## src/rtl/multicycle_controller_pkg.sv

```systemverilog
// Shared definitions for the multicycle MIPS-subset controller: state encoding,
// opcode/funct constants, datapath select codes and the instruction decoder.
package multicycle_controller_pkg;

  typedef enum logic [2:0] {
    ST_FETCH  = 3'd0,
    ST_DECODE = 3'd1,
    ST_EXEC   = 3'd2,
    ST_MEM    = 3'd3,
    ST_WB     = 3'd4,
    ST_MDWAIT = 3'd5
  } state_e;

  localparam logic [5:0] OP_RTYPE = 6'h00;
  localparam logic [5:0] OP_J     = 6'h02;
  localparam logic [5:0] OP_JAL   = 6'h03;
  localparam logic [5:0] OP_BEQ   = 6'h04;
  localparam logic [5:0] OP_ORI   = 6'h0D;
  localparam logic [5:0] OP_LUI   = 6'h0F;
  localparam logic [5:0] OP_LW    = 6'h23;
  localparam logic [5:0] OP_SW    = 6'h2B;

  localparam logic [5:0] FN_JR   = 6'h08;
  localparam logic [5:0] FN_MFHI = 6'h10;
  localparam logic [5:0] FN_MFLO = 6'h12;
  localparam logic [5:0] FN_MULT = 6'h18;
  localparam logic [5:0] FN_DIV  = 6'h1A;
  localparam logic [5:0] FN_ADDU = 6'h21;
  localparam logic [5:0] FN_SUBU = 6'h23;
  localparam logic [5:0] FN_OR   = 6'h25;
  localparam logic [5:0] FN_XOR  = 6'h26;

  localparam logic [2:0] ALU_ADD = 3'd0;
  localparam logic [2:0] ALU_SUB = 3'd1;
  localparam logic [2:0] ALU_AND = 3'd2;
  localparam logic [2:0] ALU_OR  = 3'd3;
  localparam logic [2:0] ALU_LUI = 3'd4;
  localparam logic [2:0] ALU_XOR = 3'd5;

  localparam logic [1:0] PC_SEQ    = 2'b00;
  localparam logic [1:0] PC_BRANCH = 2'b01;
  localparam logic [1:0] PC_JUMP   = 2'b10;
  localparam logic [1:0] PC_REG    = 2'b11;

  localparam logic [1:0] RD_RT = 2'b00;
  localparam logic [1:0] RD_RD = 2'b01;
  localparam logic [1:0] RD_RA = 2'b10;

  localparam logic [1:0] M2R_ALU  = 2'b00;
  localparam logic [1:0] M2R_MEM  = 2'b01;
  localparam logic [1:0] M2R_PC4  = 2'b10;
  localparam logic [1:0] M2R_HILO = 2'b11;

  typedef enum logic [4:0] {
    I_NOP, I_ADDU, I_SUBU, I_OR, I_XOR, I_ORI, I_LUI, I_LW, I_SW,
    I_BEQ, I_J, I_JAL, I_JR, I_MULT, I_DIV, I_MFHI, I_MFLO
  } instr_e;

  // Anything outside the supported subset collapses to I_NOP.
  function automatic instr_e decode_instr(input logic [5:0] op, input logic [5:0] func);
    instr_e i;
    i = I_NOP;
    case (op)
      OP_RTYPE: begin
        case (func)
          FN_ADDU: i = I_ADDU;
          FN_SUBU: i = I_SUBU;
          FN_OR:   i = I_OR;
          FN_XOR:  i = I_XOR;
          FN_JR:   i = I_JR;
          FN_MULT: i = I_MULT;
          FN_DIV:  i = I_DIV;
          FN_MFHI: i = I_MFHI;
          FN_MFLO: i = I_MFLO;
          default: i = I_NOP;
        endcase
      end
      OP_ORI:  i = I_ORI;
      OP_LUI:  i = I_LUI;
      OP_LW:   i = I_LW;
      OP_SW:   i = I_SW;
      OP_BEQ:  i = I_BEQ;
      OP_J:    i = I_J;
      OP_JAL:  i = I_JAL;
      default: i = I_NOP;
    endcase
    return i;
  endfunction

endpackage

```

## src/rtl/multicycle_controller_md_counter.sv

```systemverilog
// Load/decrement latency counter used to time the mult/div wait state.
module md_counter #(
  parameter int unsigned CNT_W = 4
) (
  input  logic             clk,
  input  logic             reset,
  input  logic             load,
  input  logic [CNT_W-1:0] load_val,
  input  logic             dec,
  output logic             at_one
);

  logic [CNT_W-1:0] count_q;
  logic [CNT_W-1:0] count_d;

  always_comb begin
    count_d = count_q;
    if (load) begin
      count_d = load_val;
    end else if (dec && (count_q != '0)) begin
      count_d = count_q - CNT_W'(1);
    end
  end

  // NOTE: sequential state uses non-blocking <= so every flop samples pre-edge values.
  always_ff @(posedge clk) begin
    if (!reset) begin
      count_q <= '0;
    end else begin
      count_q <= count_d;
    end
  end

  assign at_one = (count_q == CNT_W'(1));

endmodule

```

## src/rtl/multicycle_controller.sv

```systemverilog
// Multicycle controller FSM: FETCH/DECODE/EXEC/MEM/WB plus a mult/div wait state,
// producing datapath strobes and selects combinationally from state and IR fields.
module multicycle_controller
  import multicycle_controller_pkg::*;
#(
  parameter int unsigned ALUOP_W  = 4,
  parameter int unsigned MULT_LAT = 5,
  parameter int unsigned DIV_LAT  = 10
) (
  input  logic               clk,
  input  logic               reset,
  input  logic [5:0]         op,
  input  logic [5:0]         func,
  input  logic               zero,
  output logic               IRWrite,
  output logic               PCWrite,
  output logic               MemWrite,
  output logic               RegWrite,
  output logic               HiLoStart,
  output logic [1:0]         PCsrc,
  output logic [1:0]         RegDst,
  output logic [1:0]         MemtoReg,
  output logic               HiLoSel,
  output logic               ALUsrc,
  output logic               sign,
  output logic [ALUOP_W-1:0] ALUControl,
  output logic               busy,
  output logic [2:0]         state
);

  localparam int unsigned MAX_LAT = (MULT_LAT > DIV_LAT) ? MULT_LAT : DIV_LAT;
  localparam int unsigned CNT_W   = $clog2(MAX_LAT + 1);
  localparam logic [CNT_W-1:0] MULT_LOAD = CNT_W'(MULT_LAT);
  localparam logic [CNT_W-1:0] DIV_LOAD  = CNT_W'(DIV_LAT);

  state_e state_q;
  state_e state_d;
  instr_e instr;

  logic             cnt_load;
  logic [CNT_W-1:0] cnt_load_val;
  logic             cnt_dec;
  logic             cnt_at_one;

  logic       ir_write, pc_write, mem_write, reg_write, hilo_start;
  logic [1:0] pc_src, reg_dst, mem_to_reg;
  logic       hilo_sel, alu_src, sign_ext, md_busy;
  logic [2:0] alu_code;

  assign instr = decode_instr(op, func);

  md_counter #(.CNT_W(CNT_W)) u_md_counter (
    .clk      (clk),
    .reset    (reset),
    .load     (cnt_load),
    .load_val (cnt_load_val),
    .dec      (cnt_dec),
    .at_one   (cnt_at_one)
  );

  always_comb begin
    // NOTE: every signal gets a default before the case so no path can infer a latch.
    state_d      = state_q;
    cnt_load     = 1'b0;
    cnt_load_val = '0;
    cnt_dec      = 1'b0;
    ir_write     = 1'b0;
    pc_write     = 1'b0;
    mem_write    = 1'b0;
    reg_write    = 1'b0;
    hilo_start   = 1'b0;
    pc_src       = PC_SEQ;
    reg_dst      = RD_RT;
    mem_to_reg   = M2R_ALU;
    hilo_sel     = 1'b0;
    alu_src      = 1'b0;
    sign_ext     = 1'b0;
    md_busy      = 1'b0;
    alu_code     = ALU_ADD;

    case (state_q)
      ST_FETCH: begin
        ir_write = 1'b1;
        pc_write = 1'b1;
        pc_src   = PC_SEQ;
        state_d  = ST_DECODE;
      end

      ST_DECODE: begin
        state_d = ST_EXEC;
        case (instr)
          I_J: begin
            pc_write = 1'b1;
            pc_src   = PC_JUMP;
            state_d  = ST_FETCH;
          end
          I_JAL: begin
            pc_write   = 1'b1;
            pc_src     = PC_JUMP;
            reg_write  = 1'b1;
            reg_dst    = RD_RA;
            mem_to_reg = M2R_PC4;
            state_d    = ST_FETCH;
          end
          I_JR: begin
            pc_write = 1'b1;
            pc_src   = PC_REG;
            state_d  = ST_FETCH;
          end
          I_NOP:   state_d = ST_FETCH;
          default: ;
        endcase
      end

      ST_EXEC: begin
        state_d = ST_WB;
        case (instr)
          I_SUBU: alu_code = ALU_SUB;
          I_OR:   alu_code = ALU_OR;
          I_XOR:  alu_code = ALU_XOR;
          I_ORI: begin
            alu_code = ALU_OR;
            alu_src  = 1'b1;
          end
          I_LUI: begin
            alu_code = ALU_LUI;
            alu_src  = 1'b1;
          end
          I_LW, I_SW: begin
            alu_src  = 1'b1;
            sign_ext = 1'b1;
            state_d  = ST_MEM;
          end
          I_BEQ: begin
            alu_code = ALU_SUB;
            sign_ext = 1'b1;
            pc_src   = PC_BRANCH;
            pc_write = zero;
            state_d  = ST_FETCH;
          end
          I_MULT, I_DIV: begin
            hilo_start   = 1'b1;
            cnt_load     = 1'b1;
            cnt_load_val = (instr == I_MULT) ? MULT_LOAD : DIV_LOAD;
            state_d      = ST_MDWAIT;
          end
          default: ;
        endcase
      end

      ST_MEM: begin
        if (instr == I_SW) begin
          mem_write = 1'b1;
          state_d   = ST_FETCH;
        end else begin
          state_d = ST_WB;
        end
      end

      ST_WB: begin
        reg_write = 1'b1;
        state_d   = ST_FETCH;
        case (instr)
          I_ADDU, I_SUBU, I_OR, I_XOR: reg_dst = RD_RD;
          I_LW: mem_to_reg = M2R_MEM;
          I_MFHI, I_MFLO: begin
            reg_dst    = RD_RD;
            mem_to_reg = M2R_HILO;
            hilo_sel   = (instr == I_MFHI);
          end
          default: ;
        endcase
      end

      // Counter was loaded with LAT in EXEC, so leaving at 1 gives LAT cycles here.
      ST_MDWAIT: begin
        md_busy = 1'b1;
        cnt_dec = 1'b1;
        if (cnt_at_one) state_d = ST_FETCH;
      end

      default: state_d = ST_FETCH;
    endcase
  end

  // NOTE: reset is synchronous; only the state and counter flops need clearing.
  always_ff @(posedge clk) begin
    if (!reset) begin
      state_q <= ST_FETCH;
    end else begin
      state_q <= state_d;
    end
  end

  // Outputs are forced low for as long as reset is held.
  always_comb begin
    IRWrite    = reset & ir_write;
    PCWrite    = reset & pc_write;
    MemWrite   = reset & mem_write;
    RegWrite   = reset & reg_write;
    HiLoStart  = reset & hilo_start;
    PCsrc      = reset ? pc_src : 2'b00;
    RegDst     = reset ? reg_dst : 2'b00;
    MemtoReg   = reset ? mem_to_reg : 2'b00;
    HiLoSel    = reset & hilo_sel;
    ALUsrc     = reset & alu_src;
    sign       = reset & sign_ext;
    ALUControl = reset ? ALUOP_W'(alu_code) : '0;
    busy       = reset & md_busy;
    state      = reset ? state_q : 3'd0;
  end

endmodule
```

## config.mk

```make
export PLATFORM = ihp-sg13g2
export DESIGN_NAME = multicycle_controller
export DESIGN_NICKNAME = d
export VERILOG_FILES = /design/src/rtl/multicycle_controller_pkg.sv /design/src/rtl/multicycle_controller_md_counter.sv /design/src/rtl/multicycle_controller.sv
export SDC_FILE = /design/constraint.sdc
export NUM_CORES = 1
export LEC_CHECK = 0
export BUFFER_PORTS_ARGS = -buffer_cell sg13g2_buf_2
export CORE_MARGIN = 22
export CORE_UTILIZATION = 40
export DETAILED_ROUTE_END_ITERATION = 6
export SYNTH_ARGS = -nofsm -noshare
export SYNTH_HDL_FRONTEND = slang
export SYNTH_SLANG_ARGS = --single-unit
export TNS_END_PERCENT = 5
```

## constraint.sdc

```tcl
create_clock -name clk -period 4.7 [get_ports clk]
set_input_delay 1.41 -clock clk [delete_from_list [all_inputs] [get_ports clk]]
set_output_delay 1.41 -clock clk [all_outputs]
set_load 0.03 [all_outputs]
```

==> metrics, run 1 <==
crit path max fanout=8; grt ovf=0; CTS root buf=buf_4; post-synthesis sequential area ratio=approximately 16%; TAP cells=0; drt drc=0; Startpoint Class=primary input; Synth Flop Type=dfrbpq_1; Chip Height=116 µm; first-pass GRT wire length=approximately 8.4 mm; Cell Rows=18; Critical Path RT=between 3 and 4 ns; CTS Sinks=7; Unique masters post-synth=32; total negative slack=0 ns; total track usage=between 5 and 6%; worst skew pair latency=~0.16 ns; htree depth=1; critical path type=primary input to output pin; clk_skew=around 0.0019 ns; synthesized area=2090 µm²; final number of hold-violating endpoints=0; initial drt markers=65; final worst path period share=87.4%; CTS tree=done; worst hold slack=0.401 ns; CP endpoint kind=output pin; # setup viols final=0; number of gates resized after cts=0; multi-input logic area=1640 µm²; ANT nets after route=0; Initial Utilization=a little over two fifths; via/cell ratio=6.03; cts bufs inserted=3; port bufs=35; Ys Warns=1; GPL Wtd Cong=0.501; Max Freq=0.244 GHz; clk buf depth=2; worst-case vdd ir drop=0.322 mV; PwrDens=65.1 nW/µm²; largest net degree at the start of global routing=9; area grow syn2layout=18.5%; Post-CTS Setup Bufs=0; status=completed; Vias=around 1,400; FILL cells=between 300 and 400; die width=116 µm; Sequential Area=between 300 and 400 µm²; arrival time at the worst endpoint=about 2.7 ns; post-route minimum period=4.11 ns; die area=13,500 µm²; layout cell share with drive strength beyond 1=17.9%; Mapped Cells=between 150 and 200; vias in the first global route=1,448; number of synthesized register bits=7; Slew Viols, Final=0; DP HPWL=4.34 mm; RSZ-0062 raised after global routing=false; Max Cap Viol=0; diode count=0; Avg Cell Area, Syn=10.7 µm²; final WL=5.05 mm; Slew @ Worst Pin=0.302 ns; initial antenna violation count=0; cts hold-fix bufs=0; max-fanout violation count=0; Worst-path clk slew=0.03 ns; net count reported at finish=256; Leak=155 nW; relative slew slack=87.9%; WL per Instance=21.1 µm; I/O pin count=37; TritonRoute pass-1 iters=4; area of the core=between 4000 and 5000 µm²; min-delay worst type=register to register
-- per-layer routing --
metal / vias to the layer above / routed length, µm / track usage [%]
Metal1: 773 / - / -
Metal2: 645 / 2600 / 13.1
Metal3: 28 / 2340 / 8.43
Metal4: 2 / 101 / 0
Metal5: - / 4 / 0
-- metrics by stage --
step	setup slack, ns	total power, W	utilization (%)	instance area (µm²)	instances
2_1_floorplan	0.819	0.000110	-	2130	202
3_3_place_gp	0.594	0.000124	49.5	2430	236
3_5_place_dp	0.601	0.000124	49.5	2430	236
4_1_cts	0.595	0.000162	50.5	2470	240
5_1_grt	0.406	0.000170	50.5	2470	240
6_report	0.594	0.000161	50.5	2470	240
-- state kept, by name, summed over array words and instances, names as in the netlist --
name	flops
state_q	3
u_md_counter.count_q	4
-- power by group --
part / internal, W / switching, W / total [W]
clock network: 0.0000239 / 0.0000138 / 0.0000379
registers: 0.0000819 / 0.000000823 / 0.0000828
logic: 0.0000156 / 0.0000248 / 0.0000405
-- critical path, cell delays in order --
cell and delay, ns:
buf_2 0.06, buf_1 0.15, nor3_2 0.18, nand3b_1 0.22
nor3_1 0.23, a21oi_1 0.17, o21ai_1 0.11, buf_2 0.15
-- layout by cell type (no fill, tap or decap), types with 6 or more instances in the layout --
cell	Yosys	routed
nor2_1	21	21
nor3_1	8	8
inv_1	7	8
nand2b_1	10	10
a21oi_1	17	17
nor2b_1	13	13
nor4_1	7	7
buf_2	0	35
and2_1	13	13
nand3_1	6	6
tiehi	1	7
nand2_1	24	24
a21o_1	7	7
a22oi_1	6	6
o21ai_1	19	19
dfrbpq_1	7	7
-- cells in the mapped netlist (2+ instances only) --
cell	instances	area, µm²
nand2b_1	10	90.7
dfrbpq_1	7	343
nor2b_1	13	118
o21ai_1	19	172
or2_1	3	27.2
inv_1	7	38.1
and4_1	2	29.0
nor2_1	21	152
a21o_1	7	88.9
buf_1	4	29.0
or3_1	2	25.4
nand4_1	2	21.8
or2_2	2	21.8
a21oi_1	17	154
nor4_1	7	76.2
a221oi_1	2	29.0
nand3_1	6	54.4
nand2_1	24	174
and2_1	13	118
nand3b_1	4	50.8
nor3_1	8	72.6
a22oi_1	6	65.1
-- logic make-up (layout without fill, tap and decap cells) --
group / count (synthesis) / count (layout) / synth area share (%)
buf+inv: 12 / 50 / 4.34
mux: 1 / 1 / 0.869
flops: 7 / 7 / 16.4
xor+xnor: 2 / 2 / 1.39
compound gates: 51 / 51 / 24.4
other cells: 2 / 8 / 0.695
simple gates: 121 / 121 / 51.9
-- layout make-up --
class	count	area share, %
clock buffer	3	1.76
clock inverter	1	0.220
inverter	7	1.54
multi-input combinational	175	66.3
sequential	7	13.9
tie	8	2.35
timing repair buffer	39	14.0
-- worst paths after layout --
| check | startpoint | endpoint | slack, ns | cells past startpoint |
|---|---|---|---|---|
| max reg2reg | state_q[2] | u_md_counter.count_q[2] | 3.46 | 6 |
| min reg2reg | state_q[1] | state_q[0] | 0.40 | 4 |
| max | op[3] | MemtoReg[1] | 0.59 | 8 |
| min | state_q[1] | state_q[0] | 0.40 | 4 |
No activity file was read; power rests on OpenSTA's default activity.
==> inputs of run 2 (changes only) <==
- SYNTH_HIERARCHICAL: default -> 1
==> run 2 against run 1 <==
Sequential cell count unchanged. Critical endpoint is now PCWrite. Final area shrank 6.5%. Critical path depth is 3 higher. Setup slack worse by 0.10 ns. Highest routed layer is now Metal4. Die area fell by 3.9%. First-iteration DRC count shrank 17%. Sequential power grew 0.6%.
==> metrics, run 2 <==
die width=about 110 µm; Synth top area share=between 15 and 20%; post-synthesis sequential area ratio=17.5%; critical path type=primary input to output pin; switching share of power=23.9%; commonest non-fill, non-tap cell in the layout=buf_2; CTS Sinks=7; dominant cell type by area after synthesis=dfrbpq_1; synthesized area=around 2000 µm²; post-route minimum period=4.21 ns; total negative slack=0 ns; NetSw=0.0000376 W; max-fanout violation count=0; worst skew pair latency=0.16 ns; fin util=between 40% and 50%; I/O pin count=37; Final WS setup=0.491 ns; clk_skew=0.00177 ns; Unique masters post-synth=36; Max Freq=approximately 0.24 GHz; port bufs=35; total track usage=5.24%; CP endpoint kind=output pin; ANT nets after route=0; relative slew slack=80.8%; worst-case vdd ir drop=0.843 mV; CTS tree=done; Cell Rows=18; TritonRoute pass-1 iters=4; Largest regs=u_md_counter/count_q (4), state_q (3); die area=approximately 13,000 µm²; diode count=0; vias in the first global route=1,275; area of the core=4740 µm²; first-pass GRT wire length=7.58 mm; initial drt markers=54; WL per Instance=about 21 µm; Post-CTS Setup Bufs=0; cts bufs inserted=3; Critical Path RT=3.29 ns; largest net degree at the start of global routing=9; Design Area, Final=roughly 2300 µm²; min-delay worst type=register to register; Synth Flop Type=dfrbpq_1; drt drc=0; grt ovf=0; arrival time at the worst endpoint=2.80 ns; Avg Cell Area, Syn=11.1 µm²; Leak=154 nW; sequential power share=52.9%; initial antenna violation count=0; most frequent cells in the layout=buf_2 (35), o21ai_1 (17), inv_1 (16), and2_1 (16), nor2_1 (16); number of gates resized after cts=0; RSZ-0062 raised after global routing=false; final worst path period share=89.6%; Startpoint Class=primary input; ranking of synthesized cells by area=dfrbpq_1 (18%), o21ai_1 (7.9%), and2_1 (7.4%), a21oi_1 (6.0%), nor2_1 (5.9%); Top reg by flops=u_md_counter/count_q; htree depth=1; CTS root buf=buf_4; GPL Wtd Cong=0.517; internal power=0.000120 W; cts hold-fix bufs=0; Max Cap Viol=0; final number of hold-violating endpoints=0; final WL=4.72 mm; cell with the most instances after synthesis=o21ai_1; R2R setup slack=3.52 ns; TAP cells=0; number of synthesized register bits=7; Slew @ Worst Pin=0.481 ns; clock share of power=24.5%; Worst-path clk slew=0.03 ns; DP Area=2270 µm²; clk buf depth=2; # setup viols final=0; FILL cells=323; synth cell count leaders=o21ai_1 (17), and2_1 (16), nor2_1 (16); Initial Utilization=41.3%; DP HPWL=3.96 mm; status=completed; crit path max fanout=7; Chip Height=between 100 and 150 µm; net count reported at finish=236; layout cell share with drive strength beyond 1=22.7%; Vias=1,275; PwrDens=68.1 nW/µm²; max reg flops=4; Slew Viols, Final=0; Mapped Cells=176; pre-CTS setup slack=0.500 ns; Gate power share=22.6%; via/cell ratio=5.80; Ys Warns=4; area grow syn2layout=18.3%
run 2: cell count changes in the layout (fill, tap and decap cells not counted), moves of 3 or more:
cell,change
nor4_1,-5
and2_1,+3
inv_1,+8
nand2_1,-11
a21oi_1,-4
nand3b_1,-3
nand4_1,+5
nor2_1,-5
a21o_1,-5
nor3_1,-3
run 2: power groups by stage:
| stage | logic (W) | registers, W | clock network (W) |
|---|---|---|---|
| 2_1_floorplan | 0.0000237 | 0.0000837 | 0 |
| 3_3_place_gp | 0.0000352 | 0.0000841 | 0 |
| 3_5_place_dp | 0.0000351 | 0.0000841 | 0 |
| 4_1_cts | 0.0000353 | 0.0000833 | 0.0000401 |
| 5_1_grt | 0.0000397 | 0.0000834 | 0.0000426 |
| 6_report | 0.0000356 | 0.0000833 | 0.0000386 |
run 2: metrics by stage:
step / hold slack, ns / power [W] / std cells
final: 0.351 / 0.000158 / 220
after global routing: 0.384 / 0.000166 / 220
after CTS: 0.361 / 0.000159 / 220
after detailed placement: 0.351 / 0.000119 / 216
after global placement: 0.338 / 0.000119 / 216
after floorplan: 0.305 / 0.000107 / 181
run 2: cells by family after synthesis:
family                 count (synthesis)  synth area share, %
AO/OA/AOI/OAI                         38                 18.7
XOR/XNOR                               2                 1.48
buffers and inverters                 18                 7.60
flip-flops                             7                 17.5
other                                  3                 1.11
AND/OR/NAND/NOR                      108                 53.6
run 2: layer usage:
| metal | share of wire, % | routed length [µm] | global-route usage (%) | vias to the layer above |
|---|---|---|---|---|
| Metal1 | - | - | - | 692 |
| Metal4 | 0.89 | 42 | 0 | 0 |
| Metal5 | 0 | 0 | 0 | - |
| Metal2 | 51 | 2390 | 12.7 | 565 |
| Metal3 | 48 | 2280 | 8.80 | 18 |
run 2: worst max-delay path: stages:
cell and delay [ns]:
buf_2 0.08, buf_1 0.13, nor4_2 0.08, nand2_2 0.07
nor3_2 0.05, a221oi_1 0.32, buf_1 0.21, nand2_1 0.06
o21ai_1 0.14, a21o_1 0.14, buf_2 0.11
run 2: area by class of cell:
cell class	count	area (µm²)	share of cell area (%)
multi-input cells	148	1440	62.4
repair buffers	38	339	14.7
flip-flops and latches	7	343	14.8
clock buffers	3	43.5	1.88
clock inverters	1	5.44	0.235
inverters	15	81.6	3.53
tie cells	8	58.1	2.51
run 2: worst paths after layout:
kind | from | to | cells past startpoint
max | op[1] | PCWrite | 11
min | u_md_counter/count_q[0] | u_md_counter/count_q[0] | 2
max reg2reg | state_q[0] | u_md_counter/count_q[2] | 5
min reg2reg | u_md_counter/count_q[0] | u_md_counter/count_q[0] | 2
==> inputs of run 3 (changes only) <==
- CAP_MARGIN: default -> 15
- PLACE_DENSITY_LB_ADDON: default -> 0.2
==> run 3 against run 2 <==
Fmax about the same. Critical path type unchanged. Critical path depth decreased by 1. Critical endpoint is now HiLoStart. Final area unchanged. Total power decreased by 0.57%. Setup slack got worse by 0.0012 ns. Register-to-register slack about the same. Clock skew decreased by 0.00054 ns. Sequential share of layout area unchanged. Global-route usage decreased by 0.11 points. Highest routed layer unchanged.
==> metrics, run 3 (synthesized netlist as in run 2, its figures left out) <==
status=completed; vias in the first global route=1,250; max-fanout violation count=0; cell mode on critical path=buf_2; grt ovf=0; port bufs=35; RSZ-0062 raised after global routing=false; Slew @ Worst Pin=0.334 ns; via/cell ratio=5.74; diode count=0; relative slew slack=86.7%; I/O pin count=37; final number of hold-violating endpoints=0; FF-to-FF Start=state_q[0]; worst hold path cell count=2; Max Cap Viol=0; worst path bufs/invs=3; Chip Height=114 µm; slowest library cell on the worst path=nor4_2; DP HPWL=slightly above 4 mm; critical path type=primary input to output pin; TritonRoute pass-1 iters=4; cts bufs inserted=3; CTS root buf=buf_4; die area=approximately 13,000 µm²; WL per Instance=21.5 µm; Initial Utilization=41.3%; Top reg by flops=u_md_counter/count_q; CP endpoint kind=output pin; net count reported at finish=236; CP cell instances=buf_2 -> nor4_2 -> nand2_2 -> nor3_2 -> a221oi_1 -> buf_1 -> xnor2_1 -> nor2_2 -> and2_1 -> buf_2; max reg flops=4; Leak=155 nW; drt drc=0; crit path max fanout=8; Largest regs=u_md_counter/count_q (4), state_q (3); htree depth=1; largest net degree at the start of global routing=9; area of the core=4740 µm²; hold worst-path end=u_md_counter/count_q[3]; worst skew pair latency=0.16 ns; min-delay worst type=register to register; total track usage=5.13%; commonest non-fill, non-tap cell in the layout=buf_2; PwrDens=67.7 nW/µm²; layout cell share with drive strength beyond 1=22.7%; clk_skew=0.00123 ns; HP Start=u_md_counter/count_q[3]; clk buf depth=2; Startpoint Class=primary input; TAP cells=0; initial antenna violation count=0; Vias=1,263; CTS tree=done; reg2reg path depth=5; final WL=4.73 mm; final worst path period share=89.6%; initial drt markers=46; ANT nets after route=0; GPL Wtd Cong=between 0.5 and 0.6; Cell Rows=18; cts hold-fix bufs=0; R2R setup slack=3.52 ns; CTS Sinks=7; slowest cell delay on critical path=0.20 ns; worst-case vdd ir drop=0.501 mV; Critical Path RT=3.29 ns; most frequent cells in the layout=buf_2 (35), o21ai_1 (17), inv_1 (16), and2_1 (16), nor2_1 (16); Post-CTS Setup Bufs=0; first-pass GRT wire length=between 7 and 8 mm; arrival time at the worst endpoint=2.80 ns; Slew Viols, Final=0; die width=114 µm; area grow syn2layout=18.3%; total negative slack=0 ns; Total Power=0.000157 W; number of gates resized after cts=0; # setup viols final=0; post-route minimum period=4.21 ns; Max Freq=0.238 GHz; critical path's top delay family=simple AND/OR/NAND/NOR gates; Crit Reg-Reg Endpoint=u_md_counter/count_q[2]; Worst-path clk slew=around 0.03 ns
[run 3: cell counts in the layout (fill, tap and decap cells not counted)]
Identical to the previous run, type by type.
[run 3: area by class of cell]
class	instances	area, µm²
Sequential cell	7	343
Timing Repair Buffer	38	339
Clock inverter	1	5.44
Clock buffer	3	43.5
Multi-Input combinational cell	148	1440
Fill cell	320	2420
Tie cell	8	58.1
Inverter	15	81.6
[run 3: power breakdown]
group / switching [W] / total, W / internal (W)
clock: 0.0000135 / 0.0000376 / 0.0000239
sequential: 0.00000100 / 0.0000831 / 0.0000821
combinational: 0.0000222 / 0.0000360 / 0.0000138
total: 0.0000367 / 0.000157 / 0.000120
[run 3: worst max path at each step]
stage,endpoint,cells past startpoint,start,slack [ns]
6_report,HiLoStart,10,op[5],0.49
3_5_place_dp,HiLoStart,10,op[4],0.51
2_1_floorplan,HiLoSel,7,op[1],0.80
4_1_cts,HiLoStart,10,op[5],0.50
5_1_grt,HiLoStart,10,op[4],0.36
3_3_place_gp,HiLoStart,10,op[4],0.58
[run 3: metrics by stage]
stage	instances	worst slack, ns	util [%]	instance area (µm²)	hold WS [ns]
floorplan	181	0.799	-	1990	0.305
global placement	216	0.583	47.9	2270	0.333
detailed placement	216	0.506	47.9	2270	0.341
CTS	220	0.499	48.9	2320	0.352
global route	220	0.365	48.9	2320	0.361
finish	220	0.490	48.9	2320	0.340
[run 3: tightest hold or removal path: cells and delay by family, from the launching register on]
family / cells / cell delay, ns
AO/OA/AOI/OAI: 2 / 0.11
flip-flops: 1 / 0.19
[run 3: per-layer routing]
| layer | up-vias | part of all wire (%) | wire length [µm] | global-route usage, % |
|---|---|---|---|---|
| Metal5 | - | 0 | 0 | 0 |
| Metal4 | 0 | 1.3 | 62 | 0 |
| Metal3 | 17 | 48 | 2290 | 8.35 |
| Metal2 | 554 | 50 | 2380 | 12.7 |
| Metal1 | 692 | - | - | - |
